$ cat src/rtl/run_length_ctrl.sv
// Run-length detector controller: flags N consecutive zeros or ones on a serial
// stream and keeps a saturating count of detected runs.
module run_length_ctrl #(
   parameter int unsigned CW        = 4,
   parameter int unsigned N_DEFAULT = 4,
   parameter int unsigned DW        = 8
) (
   input  logic          clk,
   input  logic          reset,
   input  logic          load,
   input  logic [CW-1:0] n_len,
   input  logic          en,
   input  logic          w,
   output logic          z_zero,
   output logic          z_one,
   output logic          z,
   output logic [2:0]    state,
   output logic [CW-1:0] run_cnt,
   output logic [DW-1:0] det_cnt
);

   typedef enum logic [2:0] {
      S0 = 3'b000,
      S1 = 3'b001,
      S2 = 3'b010,
      S3 = 3'b011,
      S4 = 3'b100
   } state_t;

   logic [CW-1:0] n_reg;
   logic [CW-1:0] n_reg_d;
   logic [2:0]    state_d;
   logic [CW-1:0] run_d;
   logic [DW-1:0] det_d;
   logic [CW-1:0] neff;
   logic [CW-1:0] cand;
   logic          legal;
   logic          in_run;
   logic          run_bit;
   logic          c;

   // Next-state, counter and configuration logic
   always_comb begin
      n_reg_d = n_reg;
      state_d = state;
      run_d   = run_cnt;
      det_d   = det_cnt;
      neff    = (n_reg == '0) ? CW'(1) : n_reg;
      legal   = (state <= S4);
      in_run  = (state != S0) && legal;
      run_bit = (state == S3) || (state == S4);
      cand    = CW'(1);
      // A matching bit extends the run, saturating at the effective length
      if (in_run && (w == run_bit))
         cand = (run_cnt >= neff) ? neff : run_cnt + CW'(1);
      c = (cand == neff);

      if (load) begin
         n_reg_d = n_len;
         state_d = S0;
         run_d   = '0;
      end else if (!legal) begin
         state_d = S0;
         run_d   = '0;
      end else if (en) begin
         if (w) state_d = c ? S4 : S3;
         else   state_d = c ? S2 : S1;
         run_d = cand;
         if (((state_d == S2) || (state_d == S4)) && (state_d != state)
             && (det_cnt != {DW{1'b1}}))
            det_d = det_cnt + DW'(1);
      end
   end

   // State and status registers; detect flags registered alongside the state
   always_ff @(posedge clk) begin
      if (reset) begin
         n_reg   <= CW'(N_DEFAULT);
         state   <= S0;
         run_cnt <= '0;
         det_cnt <= '0;
         z_zero  <= 1'b0;
         z_one   <= 1'b0;
         z       <= 1'b0;
      end else begin
         n_reg   <= n_reg_d;
         state   <= state_d;
         run_cnt <= run_d;
         det_cnt <= det_d;
         z_zero  <= (state_d == S2);
         z_one   <= (state_d == S4);
         z       <= (state_d == S2) || (state_d == S4);
      end
   end

endmodule

$ cat config.mk
export PLATFORM = ihp-sg13g2
export DESIGN_NAME = run_length_ctrl
export DESIGN_NICKNAME = d
export VERILOG_FILES = /design/src/rtl/run_length_ctrl.sv
export SDC_FILE = /design/constraint.sdc
export NUM_CORES = 1
export LEC_CHECK = 0
export BUFFER_PORTS_ARGS = -buffer_cell sg13g2_buf_2
export CORE_MARGIN = 30
export CORE_UTILIZATION = 60
export CTS_CLUSTER_DIAMETER = 200
export DETAILED_ROUTE_END_ITERATION = 6
export GPL_TIMING_DRIVEN = 1
export MAX_ROUTING_LAYER = Metal4
export PLACE_DENSITY = 0.86
export SYNTH_ARGS = -nofsm -noshare
export SYNTH_HDL_FRONTEND = slang
export SYNTH_SLANG_ARGS = --single-unit
$ cat constraint.sdc
create_clock -name clk -period 3.3 [get_ports clk]
set_clock_uncertainty 0.2 [all_clocks]
set_input_delay 0.165 -clock clk [delete_from_list [all_inputs] [get_ports clk]]
set_output_delay 0.165 -clock clk [all_outputs]
set_load 0.01 [all_outputs]
# --- Yosys cells after proc, flatten, opt, wreduce, memory -nomap -nowiden ---
# Index checks and enable logic that the tools add are counted.
totals:
  input_bits: 9
  elab_cells: 46
  register_bits: 22
op_classes:
  eq_ne: 10
  bitwise: 2
  magnitude_cmp: 2
  add_sub_neg: 2
  muxes: 12
  n_reduce_logical: 11
ops:
  columns: ["operator", "n"]
  rows:
  - ["3-bit 2-to-1 mux", 8]
  - ["4-bit 2-to-1 mux", 3]
  - ["3-bit by 2-bit == test with 1-bit output, second input constant", 3]
  - ["3-bit == test, second input constant", 3]
  - ["8-bit by 1-bit adder with 8-bit output, second input constant", 1]
  - ["8-bit inequality test, second input constant", 1]
  - ["4-bit by 1-bit adder with 4-bit output, second input constant", 1]
  - ["4-bit == test", 1]
  - ["4-bit >= comparator", 1]
  - ["1-bit logical AND", 4]
  - ["4-bit zero test", 1]
  - ["4-bit AND reduction", 1]
  - ["3-bit <= comparator, second input constant", 1]
  - ["1-bit logical OR", 3]
  - ["3-bit inequality test", 1]
  - ["3-bit nonzero test", 1]
  - ["3-bit OR reduction", 1]
  - ["2-bit 2-to-1 mux", 1]
  - ["1-bit inverter", 2]
  - ["1-bit == test", 1]

# --- Logic depth before layout (Yosys ltp) ---
# Gate-level depths: netlist of run 1.
depth:
  depth_word: 16
  depth_mapped: 10
  mapped_depth_nobuf: 7

# --- Least setup slack after synthesis of run 1 ---
# OpenSTA, ideal clock, no wires.
synth_timing:
  path_kind: "flip-flop to flip-flop"
  start: "reg run_cnt[2]"
  end: "reg det_cnt[2]"
  period_less_slack_ns: 1.626
  t_required_ns: 2.982
  t_arrival_ns: 1.308
  stages_incl_launch_ff: 10
  path_buffers: 2
  setup_ns: 0.118
  setup_slack_ns: 1.674
  cell_sequence: "dfrbpq_1 > nor2b_2 > nor2_1 > a221oi_1 > buf_2 > a221oi_1 > a221oi_1 > buf_2 > nand4_1 > mux2_1"
synth_between:
  elab_chain_len: 14
synth_lines:
  columns: ["element", "line_no", "rtl"]
  rows:
  - ["start: declaration", "18", "output logic [CW-1:0] run_cnt,"]
  - ["start signal: assignment", "88", "run_cnt <= run_d;"]
  - ["4-bit by 1-bit adder with 4-bit output or 4-bit >= comparator (tied branches)", "55", "cand = (run_cnt >= neff) ? neff : run_cnt + CW'(1);"]
  - ["4-bit 2-to-1 mux *", "55", null]
  - ["4-bit 2-to-1 mux *", "54", "if (in_run && (w == run_bit))"]
  - ["4-bit == test *", "56", "c = (cand == neff);"]
  - ["2-bit 2-to-1 mux or 3-bit 2-to-1 mux (tied branches)", "67, 66", null]
  - ["3-bit 2-to-1 mux *", "66", "if (w) state_d = c ? S4 : S3;"]
  - ["3-bit 2-to-1 mux *", "65", "end else if (en) begin"]
  - ["3-bit 2-to-1 mux *", "62", "end else if (!legal) begin"]
  - ["3-bit 2-to-1 mux *", "58", "if (load) begin"]
  - ["3-bit by 2-bit == test with 1-bit output or 3-bit == test (tied branches)", "69", "if (((state_d == S2) || (state_d == S4)) && (state_d != state)"]
  - ["1-bit logical OR", "69", null]
  - ["1-bit logical AND *", "69", null]
  - ["1-bit logical AND *", "70", "&& (det_cnt != {DW{1'b1}}))"]
  - ["4-bit AND reduction (no line) *", null, null]
  - ["end signal: assignment", "89", "det_cnt <= det_d;"]
  - ["end: declaration", "19", "output logic [DW-1:0] det_cnt"]
# Every way passes the cells marked *; elsewhere a longest branch is shown, timed or not. The select of a mux whose other input is x is not followed.
# A chain may end at the register's enable or synchronous reset.

# --- Worst setup path in the final report of run 1 ---
# Same ends and word-level chain as after synthesis.

==> summary.md, run 1 <==
| Metric | Value |
|---|---|
| Status | finished, final reports clean |
| Placed Area | 2850 µm² |
| # Post-CTS Setup Buffers | 0 |
| RSZ-0062 raised after global routing | false |
| CP endpoint kind | flop |
| Max reg flops | 8 |
| Die Wd | 125 µm |
| Initial DRT Pass Iterations | 4 |
| Post-synthesis sequential area ratio | 0.411 |
| Worst EP arrival | 2.13 ns |
| N_taps | 0 |
| Total Nets Final | 241 |
| Min Tclk post-route | 2.24 ns |
| # resized after CTS | 0 |
| Vias | 1392 |
| Initial antenna violation count | 0 |
| DP Wirelength | 4130 µm |
| Gpl congestion | 0.629 |
| Total global-route track usage | 0.0649 |
| Seq cells post-synth | 21 |
| Total of max-cap violations | 0 |
| Chip height | 125 µm |
| IO Pins | 27 |
| H-tree Lvls | 2 |
| Worst vdd ir | 1.18 mV |
| CTS buffer count | 5 |
| Avg Cell Area, Syn | 14.5 µm² |
| Number of warnings issued by yosys | 1 |
| Hold Buf Count CTS | 6 |
| Tcrit/Tclk final | 0.679 |
| Final core utilization | 0.739 |
| DRC viols | 0 |
| # fillers | 190 |
| Clk sink count | 21 |
| Worst Tran Pin Value | 0.423 ns |
| First-pass GRT wire length | 8290 µm |
| Setup Total Neg Slack | 0 ns |
| Share of cells above drive strength 1 | 0.150 |
| Max stage delay on crit path | 0.37 ns |
| Antenna diodes | 0 |
| Synth Cell Area | 2500 µm² |
| Clk buf depth | 2 |
| Power Total | 491 µW |
| Via-to-Cell Ratio | 5.97 |
| Final WL | 5340 µm |
| Fin. max-slew vios | 0 |
| Element type at the critical path start | flop |
| FP Rows | 17 |
| TritonCTS clock tree | done |
| Root buf cell | buf_2 |
| Wirelength per Cell | 22.9 µm |
| DR iter-0 viols | 91 |
| Port Buf Inserts | 26 |
| Fmax | 0.446 GHz |
| Synth unique cells | 29 |
| Leakage | 84.1 nW |
| Core area | 4100 µm² |
| Cells along the critical path | nor2b_2 -> nor4_1 -> a221oi_1 -> a221oi_1 -> a221oi_1 -> buf_1 -> buf_1 -> nand4_1 -> mux2_1 |
| Slew margin rel. | 0.831 |
| Area Growth Syn to Fin | 21.2% |
| Clock Pin Slew Worst Setup and Hold Paths | 0.07 ns |
| Number of global-route vias before repair | 1294 |
| Antenna-violating nets left | 0 |
| HP Class | input port to flop |
| Endpoints failing setup | 0 |
| Syn Inst Count | 172 |
| CP dominant cell by count | a221oi_1 |
| Initial Util | 0.609 |
| Critical path peak fanout | 8 |
| Cell area power density | 162 nW/µm² |
| Critical path class | flop to flop |
| Final Hold Fails | 0 |
| Largest net degree at the start of global routing | 9 |
| Total congestion overflow | 0 |
| Slowest-stage cell, CP | a221oi_1 |
| CP required | 3.19 ns |
| Finished layout cell area | 3030 µm² |
| Clock Latency Late Sink | 0.21 ns |
| DIE AREA | 15500 µm² |
| Pins over their fanout limit | 0 |
## path summary, 6_finish.rpt
kind         startpoint    endpoint  slack, ns  cells past startpoint
max          run_cnt[2]  det_cnt[2]       1.06                      9
min                   w       z_one       0.02                      3
max reg2reg  run_cnt[2]  det_cnt[2]       1.06                      9
min reg2reg  det_cnt[7]  det_cnt[7]       0.14                      2
## metal layers
layer	global-route usage	wire length, µm
Metal3	0.0589	1900
Metal2	0.136	3100
Metal4	0.00147	344
Metal5	-	0
## kinds of logic (layout without fill, tap and decap cells)
group	Yosys count	after routing	share of synthesized area
compound gates	38	38	0.157
xor+xnor	4	4	0.0232
buf+inv	18	59	0.0566
flops	21	21	0.411
mux	7	7	0.0508
other cells	1	21	0.00290
simple gates	83	83	0.298
## where the power goes
group	switching, mW	total, mW	internal (mW)
Clock	0.0607	0.0939	0.0331
Sequential	0.00479	0.350	0.345
Combinational	0.0273	0.0473	0.0200
Total	0.0928	0.491	0.399
## cell type report
cell class              count  area, µm²  share of cell area
tie cells                  21        152              0.0503
inverters                   9       49.0              0.0162
repair buffers             42        415               0.137
flip-flops and latches     21       1030               0.340
clock buffers               5       45.4              0.0150
clock inverters             3       16.3             0.00539
multi-input cells         132       1320               0.437
## synthesized netlist by cell type, drive strengths merged
cell type	instances	area, µm²
buf	9	92.5
inv	9	49.0
or2	2	18.1
a221oi	5	72.6
o21ai	13	118
a21oi	13	118
dfrbpq	21	1030
nand3	11	99.8
nand4	4	43.5
and2	3	27.2
nor2	16	116
mux2	7	127
tiehi	1	7.26
nor3	6	61.7
xnor2	4	58.1
a21o	4	50.8
and4	3	43.5
and3	1	12.7
nor2b	11	111
nand2b	4	36.3
or3	1	12.7
nor4	3	32.7
nand2	18	131
a22oi	3	32.5
## per-stage QoR
| step | worst slack [ns] | instances | hold slack [ns] |
|---|---|---|---|
| 2_1_floorplan | 1.67 | 192 | 0.0708 |
| 3_3_place_gp | 1.21 | 218 | 0.101 |
| 3_5_place_dp | 1.09 | 218 | 0.101 |
| 4_1_cts | 1.07 | 232 | 0.0144 |
| 5_1_grt | 0.887 | 233 | 0.00518 |
| 6_report | 1.06 | 233 | 0.0246 |
## placed cells by master, fill, tap and decap left out, drive strengths merged
| cell type | instances |
|---|---|
| and4 | 3 |
| buf | 40 |
| nor2b | 11 |
| a22oi | 3 |
| nand3 | 11 |
| nor2 | 16 |
| xnor2 | 4 |
| dlygate4sd3 | 7 |
| tiehi | 21 |
| inv | 12 |
| nand4 | 4 |
| dfrbpq | 21 |
| a21o | 4 |
| and3 | 1 |
| or3 | 1 |
| mux2 | 7 |
| a221oi | 5 |
| or2 | 2 |
| nand2 | 18 |
| a21oi | 13 |
| and2 | 3 |
| o21ai | 13 |
| nand2b | 4 |
| nor4 | 3 |
| nor3 | 6 |
## critical path, delay by kind of cell, from the launching register on
kind                   cells  cell delay [ns]
AOI/OAI and AO/OA          3             0.68
buffers and inverters      2             0.39
DFF                        1             0.28
muxes                      1             0.16
and+or+nand+nor            3             0.43
(Power assumes the default switching activity.)
==> run 2: changes to the inputs <==
Settings changed: CORE_ASPECT_RATIO set to 0.8, CORE_UTILIZATION 60 to 51, PLACE_DENSITY 0.86 to 0.78.
Clock period 3.3 ns to 1.85 ns, I/O delays scaled along.
==> run 2 against run 1 <==
Worst setup slack got worse by 0.96 ns. Design area rose by 4.9%. Final cell count increased by 4.7%. First-iteration DRC count grew 98%. Wire length rose by 13%. Critical path type unchanged.
==> summary.md, run 2 (same netlist as run 1, synthesis figures left out) <==
| Metric | Value |
|---|---|
| Root buf cell | buf_4 (was buf_2) |
| Initial DRT Pass Iterations | 4 (unchanged) |
| Post-route setup slack | 0.102 ns (was 1.06 ns) |
| Clock Latency Late Sink | 0.20 ns (was 0.21 ns) |
| Area of the multi-input gates | 1320 µm² (unchanged) |
| Clk sink count | 21 (unchanged) |
| Reg2reg end | det_cnt[4] (was det_cnt[2]) |
| IO Pins | 27 (unchanged) |
| Chip height | 123 µm (was 125 µm) |
| Slowest-stage cell, CP | dfrbpq_2 (was a221oi_1) |
| Worst reg2reg startpoint | run_cnt[2] (unchanged) |
| Core area | 4700 µm² (was 4100 µm²) |
| Antenna diodes | 0 (unchanged) |
| CTS buffer count | 5 (unchanged) |
| First-pass GRT wire length | 9400 µm (was 8290 µm) |
| Worst Hold Launch | load (was w) |
| CP dominant cell by count | a221oi_1 (unchanged) |
| Fmax | 0.572 GHz (was 0.446 GHz) |
| DRC viols | 0 (unchanged) |
| Status | finished, final reports clean (unchanged) |
| Endpoints failing setup | 0 (unchanged) |
| Critical path class | flop to flop (unchanged) |
| TritonCTS clock tree | done (unchanged) |
| Worst EP arrival | 1.63 ns (was 2.13 ns) |
| Max stage delay on crit path | 0.24 ns (was 0.37 ns) |
| FP Rows | 16 (was 17) |
| Clock Pin Slew Worst Setup and Hold Paths | 0.05 ns (was 0.07 ns) |
| Worst vdd ir | 2.02 mV (was 1.18 mV) |
| Initial Util | 0.532 (was 0.609) |
| Cell area power density | 298 nW/µm² (was 162 nW/µm²) |
| N_taps | 0 (unchanged) |
| Worst Tran Pin Value | 0.230 ns (was 0.423 ns) |
| Dpl ws | 0.0720 ns (was 1.09 ns) |
| HP Class | input port to flop (unchanged) |
| DIE AREA | 17000 µm² (was 15500 µm²) |
| Leakage | 111 nW (was 84.1 nW) |
| DR iter-0 viols | 180 (was 91) |
| Max reg flops | 8 (unchanged) |
| Power Total | 947 µW (was 491 µW) |
| Commonest non-fill, non-tap cell in the layout | buf_2 (unchanged) |
| FF-to-FF setup slack | 0.10 ns (was 1.06 ns) |
| Port Buf Inserts | 26 (unchanged) |
| Via-to-Cell Ratio | 6.18 (was 5.97) |
| Area Growth Syn to Fin | 27.1% (was 21.2%) |
| Number of global-route vias before repair | 1477 (was 1294) |
| Register area | 1040 µm² (was 1030 µm²) |
| Tcrit/Tclk final | 0.945 (was 0.679) |
| Vias | 1509 (was 1392) |
| Critical path peak fanout | 8 (unchanged) |
| CP endpoint kind | flop (unchanged) |
| Die Wd | 138 µm (was 125 µm) |
| Total congestion overflow | 0 (unchanged) |
| Clk buf depth | 2 (unchanged) |
| Element type at the critical path start | flop (unchanged) |
| Final WL | 6060 µm (was 5340 µm) |
| CP required | 1.73 ns (was 3.19 ns) |
| Hold EP | n_reg[3] (was z_one) |
| Leading cell types in the layout, fill and taps excluded | buf_2, tiehi, nand2_1, nor2_1, buf_1 (was buf_2, dfrbpq_1, tiehi, nand2_1, nor2_1) |
| Total of max-cap violations | 0 (unchanged) |
| Share of cells above drive strength 1 | 0.172 (was 0.150) |
| Finished layout cell area | 3180 µm² (was 3030 µm²) |
| Largest net degree at the start of global routing | 9 (unchanged) |
| Total global-route track usage | 0.0667 (was 0.0649) |
| Wirelength per Cell | 24.8 µm (was 22.9 µm) |
| Slew margin rel. | 0.908 (was 0.831) |
| Worst reg-to-reg path cell count | 9 (unchanged) |
| Min Tclk post-route | 1.75 ns (was 2.24 ns) |
| Setup Total Neg Slack | 0 ns (unchanged) |
| DP Wirelength | 4540 µm (was 4130 µm) |
| Fin. max-slew vios | 0 (unchanged) |
| Initial antenna violation count | 0 (unchanged) |
| Gpl congestion | 0.646 (was 0.629) |
| Placed Area | 2900 µm² (was 2850 µm²) |
| # fillers | 244 (was 190) |
| H-tree Lvls | 2 (unchanged) |
| Total Nets Final | 252 (was 241) |
| Hold path cells | 4 (was 3) |
| Final Hold Fails | 0 (unchanged) |
| Antenna-violating nets left | 0 (unchanged) |
| Pins over their fanout limit | 0 (unchanged) |
| Cells along the critical path | nor2b_2 -> nor2_1 -> a221oi_1 -> a221oi_1 -> a221oi_1 -> buf_2 -> buf_1 -> nand3_1 -> mux2_1 (was nor2b_2 -> nor4_1 -> a221oi_1 -> a221oi_1 -> a221oi_1 -> buf_1 -> buf_1 -> nand4_1 -> mux2_1) |
[run 2: changes by cell type in the layout (fill, tap and decap cells not counted)]
cell	previous run	this run
dfrbpq_1	21	15
buf_1	9	16
buf_2	31	27
dlygate4sd3_1	7	10
buf_4	0	5
dfrbpq_2	0	6
[run 2: cell type report]
class,count,share of cell area
clock buffers,5,0.0228
clock inverters,3,0.00514
inverters,9,0.0154
multi-input cells,132,0.416
flip-flops and latches,21,0.327
tie cells,21,0.0480
repair buffers,53,0.165
[run 2: how the worst max path moves through the flow]
| stage | start | end | depth (start not counted) |
|---|---|---|---|
| 4_1_cts | run_cnt[2] | z | 9 |
| 3_5_place_dp | n_reg[1] | det_cnt[0] | 9 |
| 3_3_place_gp | n_reg[1] | z | 9 |
| 2_1_floorplan | run_cnt[2] | det_cnt[2] | 9 |
| 5_1_grt | n_reg[1] | det_cnt[4] | 9 |
| 6_report | run_cnt[2] | det_cnt[4] | 9 |
[run 2: through the flow]
stage | hold slack, ns | cells | util
3_5_place_dp | 0.0448 | 225 | 0.618
2_1_floorplan | -0.00174 | 192 | -
6_report | 0.0153 | 244 | 0.676
3_3_place_gp | 0.0409 | 225 | 0.618
4_1_cts | 0.00889 | 243 | 0.671
5_1_grt | 0.0160 | 244 | 0.676
[run 2: power breakdown]
group          switching (mW)  internal (mW)  total, mW
clock                   0.118          0.105      0.223
sequential            0.00868          0.622      0.631
combinational          0.0529         0.0412     0.0941
total                   0.179          0.768      0.947
[run 2: critical path, delay by kind of cell (launching register included)]
| family | cells | cell delay [ns] |
|---|---|---|
| multiplexers | 1 | 0.15 |
| AO/OA/AOI/OAI | 3 | 0.46 |
| flip-flops | 1 | 0.24 |
| AND/OR/NAND/NOR | 3 | 0.31 |
| buffers and inverters | 2 | 0.26 |
[run 2: per-layer routing]
metal / track usage / up-vias / wire length (µm) / part of all wire
Metal1: - / 743 / - / -
Metal2: 0.128 / 690 / 3180 / 0.53
Metal3: 0.0707 / 76 / 2530 / 0.42
Metal4: 0.000261 / 0 / 340 / 0.056
Metal5: - / - / 0 / 0
[run 2: timing repair]
action	4_1_cts	5_1_grt
hold endpoints to repair	10	0
gates resized for setup	0	7
setup buffers	0	1
endpoints found under the setup margin	0	12
hold buffers	10	0
==> run 3: changes to the inputs <==
Settings changed: ABC_AREA set to 1, PLACE_DENSITY 0.78 to 0.77.
==> run 3 against run 2 <==
The run now ends with negative setup slack unresolved. Global-route usage fell by 0.59 points. Critical path depth rose by 9. First-iteration DRC count fell by 73%. Critical path type unchanged. Largest power group unchanged.
==> summary.md, run 3 <==
| Metric | Value |
|---|---|
| Final WL | 5280 µm (was 6060 µm) |
| N_taps | 0 (unchanged) |
| Min Tclk post-route | 1.91 ns (was 1.75 ns) |
| Pins over their fanout limit | 0 (unchanged) |
| Via-to-Cell Ratio | 4.94 (was 6.18) |
| Wirelength per Cell | 18.8 µm (was 24.8 µm) |
| Worst vdd ir | 3.16 mV (was 2.02 mV) |
| DIE AREA | 17200 µm² (was 17000 µm²) |
| Number of warnings issued by yosys | 1 (unchanged) |
| Final Hold Fails | 0 (unchanged) |
| Total of max-cap violations | 0 (unchanged) |
| CTS buffer count | 5 (unchanged) |
| Post-synthesis compound-gate area fraction | 0.111 (was 0.157) |
| Combinational power share | 0.142 (was 0.099) |
| First-pass GRT wire length | 8720 µm (was 9400 µm) |
| Clock Latency Late Sink | 0.19 ns (was 0.20 ns) |
| Worst reg-to-reg path cell count | 18 (was 9) |
| Tcrit/Tclk final | 1.03 (was 0.945) |
| Core area | 4760 µm² (was 4700 µm²) |
| Synth Cell Area | 2560 µm² (was 2500 µm²) |
| Largest net degree at the start of global routing | 9 (unchanged) |
| Leading cell types in the layout, fill and taps excluded | inv_1, buf_2, nand2_1, buf_1, nand2_2 (was buf_2, tiehi, nand2_1, nor2_1, buf_1) |
| Cell with the most instances after synthesis | nand2_1 (was dfrbpq_1) |
| Number of global-route vias before repair | 1476 (was 1477) |
| Cell area power density | 288 nW/µm² (was 298 nW/µm²) |
| Placed cells | 253 (was 225) |
| Largest family of logic cells by synthesized area | simple AND/OR/NAND/NOR gates (unchanged) |
| Worst Tran Pin Value | 0.211 ns (was 0.230 ns) |
| FP Rows | 16 (unchanged) |
| Max reg flops | 8 (unchanged) |
| Critical path peak fanout | 5 (was 8) |
| Clock Pin Slew Worst Setup and Hold Paths | 0.04 ns (was 0.05 ns) |
| CP required | 1.73 ns (about the same) |
| Total congestion overflow | 0 (unchanged) |
| TritonCTS clock tree | done (unchanged) |
| Dpl ws | -0.0290 ns (was 0.0720 ns) |
| Initial Util | 0.537 (was 0.532) |
| Clk sink count | 21 (unchanged) |
| Power Total | 987 µW (was 947 µW) |
| Commonest non-fill, non-tap cell in the layout | inv_1 (was buf_2) |
| RSZ-0062 raised after global routing | true |
| CP endpoint kind | flop (unchanged) |
| Root buf cell | buf_4 (unchanged) |
| Seq cells post-synth | 21 (unchanged) |
| Failing checks | negative setup slack |
| Worst EP arrival | 1.79 ns (was 1.63 ns) |
| NetSw | 190 µW (was 179 µW) |
| Clock share of power | 0.212 (was 0.235) |
| DP Wirelength | 3960 µm (was 4540 µm) |
| Leakage | 103 nW (was 111 nW) |
| Chip height | 123 µm (about the same) |
| Syn Inst Count | 194 (was 172) |
| Post-synthesis sequential area ratio | 0.402 (was 0.411) |
| Antenna-violating nets left | 0 (unchanged) |
| Total global-route track usage | 0.0608 (was 0.0667) |
| Multiplexer share of the synthesized area | 0 (was 0.0508) |
| Share of cells above drive strength 1 | 0.310 (was 0.172) |
| Sequential share of power | 0.646 (was 0.666) |
| Fin. max-slew vios | 0 (unchanged) |
| Synth area leaders | dfrbpq_1, nand2_1, nand2_2 (was dfrbpq_1, nand2_1, mux2_1) |
| Total Nets Final | 289 (was 252) |
| Post-Layout Cell Count | 281 (was 244) |
| IO Pins | 27 (unchanged) |
| Element type at the critical path start | flop (unchanged) |
| HP Class | flop to flop (was input port to flop) |
| Share of synthesized cell area in and, or, nand and nor gates | 0.373 (was 0.298) |
| Slew margin rel. | 0.916 (was 0.908) |
| Port Buf Inserts | 26 (unchanged) |
| Post-route setup slack | -0.0626 ns (was 0.102 ns) |
| Vias | 1388 (was 1509) |
| DRC viols | 0 (unchanged) |
| Area Growth Syn to Fin | 34.0% (was 27.1%) |
| Net Sw Frac | 0.192 (was 0.189) |
| Endpoints failing setup | 7 (was 0) |
| DR iter-0 viols | 48 (was 180) |
| Largest area contributor in the netlist | dfrbpq_1 (unchanged) |
| Synth unique cells | 27 (was 29) |
| P_int | 797 µW (was 768 µW) |
| Critical path class | flop to flop (unchanged) |
| Synth top area share | 0.402 (was 0.411) |
| Top cells by count, synth | nand2_1, inv_1, dfrbpq_1, nand3_1, nand2_2 (was dfrbpq_1, nand2_1, nor2_1, a21oi_1, o21ai_1) |
| Die Wd | 139 µm (was 138 µm) |
| Top FF cell, synth | dfrbpq_1 (unchanged) |
| Hold path cells | 2 (was 4) |
| Post-synthesis xor/xnor area fraction | 0.0341 (was 0.0232) |
| Initial DRT Pass Iterations | 4 (unchanged) |
| Clk buf depth | 2 (unchanged) |
| Fmax | 0.523 GHz (was 0.572 GHz) |
| H-tree Lvls | 2 (unchanged) |
| Avg Cell Area, Syn | 13.2 µm² (was 14.5 µm²) |
| Antenna diodes | 0 (unchanged) |
| Initial antenna violation count | 0 (unchanged) |
| Gpl congestion | 0.627 (was 0.646) |
| Status | finished, violations left (was finished, final reports clean) |
-- run 3: path summary, 6_finish.rpt --
| path | end | slack, ns | startpoint |
|---|---|---|---|
| worst min-delay path | n_reg[0] | 0.10 | n_reg[0] |
| worst max-delay path | det_cnt[0] | -0.06 | state[0] |
| worst min register to register | n_reg[0] | 0.10 | n_reg[0] |
| worst max register to register | det_cnt[0] | -0.06 | state[0] |
-- run 3: worst max-delay path, cell delays in order (launching register included) --
cell,delay (ns)
dfrbpq_2,0.21
nand2_1,0.07
inv_1,0.04
o21ai_1,0.08
and2_2,0.15
inv_1,0.07
nor4_2,0.18
inv_2,0.07
nand2_2,0.04
nor2b_2,0.03
nand3_1,0.05
buf_4,0.10
nand3_1,0.10
nand2_2,0.06
nand2_2,0.08
nand2_2,0.06
buf_2,0.09
nand2b_2,0.05
nor2b_2,0.08
-- run 3: metrics by stage --
stage               hold slack, ns  TNS (ns)  utilization  area [µm²]
finish                       0.105    -0.293        0.720        3430
global route                 0.125     -1.79        0.720        3430
CTS                          0.107         0        0.713        3390
detailed placement          0.0687    -0.104        0.639        3040
global placement            0.0724         0        0.639        3040
floorplan                  -0.0548         0            -        2700
-- run 3: final cells by class --
class	count	area (µm²)
fillers	240	1340
tie cells	21	152
clock buffers	5	72.6
inverters	30	176
flip-flops and latches	21	1040
clock inverters	3	16.3
repair buffers	61	595
multi-input cells	140	1370
-- run 3: logic make-up after synthesis --
group | Yosys count
buffers and inverters | 32
other | 1
AND/OR/NAND/NOR | 105
XOR/XNOR | 6
AO/OA/AOI/OAI | 29
flip-flops | 21
-- run 3: metal layers --
layer	share of wire	routed length, µm	vias up	track usage
Metal3	0.44	2330	24	0.0696
Metal5	0	0	-	-
Metal1	-	-	781	-
Metal2	0.54	2840	583	0.110
Metal4	0.020	108	0	0.00103
-- run 3: power groups by stage --
| stage | clock network [mW] | logic, mW | registers (mW) |
|---|---|---|---|
| after floorplan | 0 | 0.0747 | 0.644 |
| after global placement | 0 | 0.116 | 0.643 |
| after detailed placement | 0 | 0.117 | 0.643 |
| after CTS | 0.214 | 0.136 | 0.638 |
| after global routing | 0.235 | 0.157 | 0.638 |
| final | 0.209 | 0.140 | 0.638 |
-- run 3: what timing repair did --
item	in CTS	in global routing
hold buffers	7	0
setup endpoints to repair	7	12
cloned	0	0
endpoints found under the hold margin	13	0
pin swaps	7	9
setup buffers	16	2
resized for setup	10	12
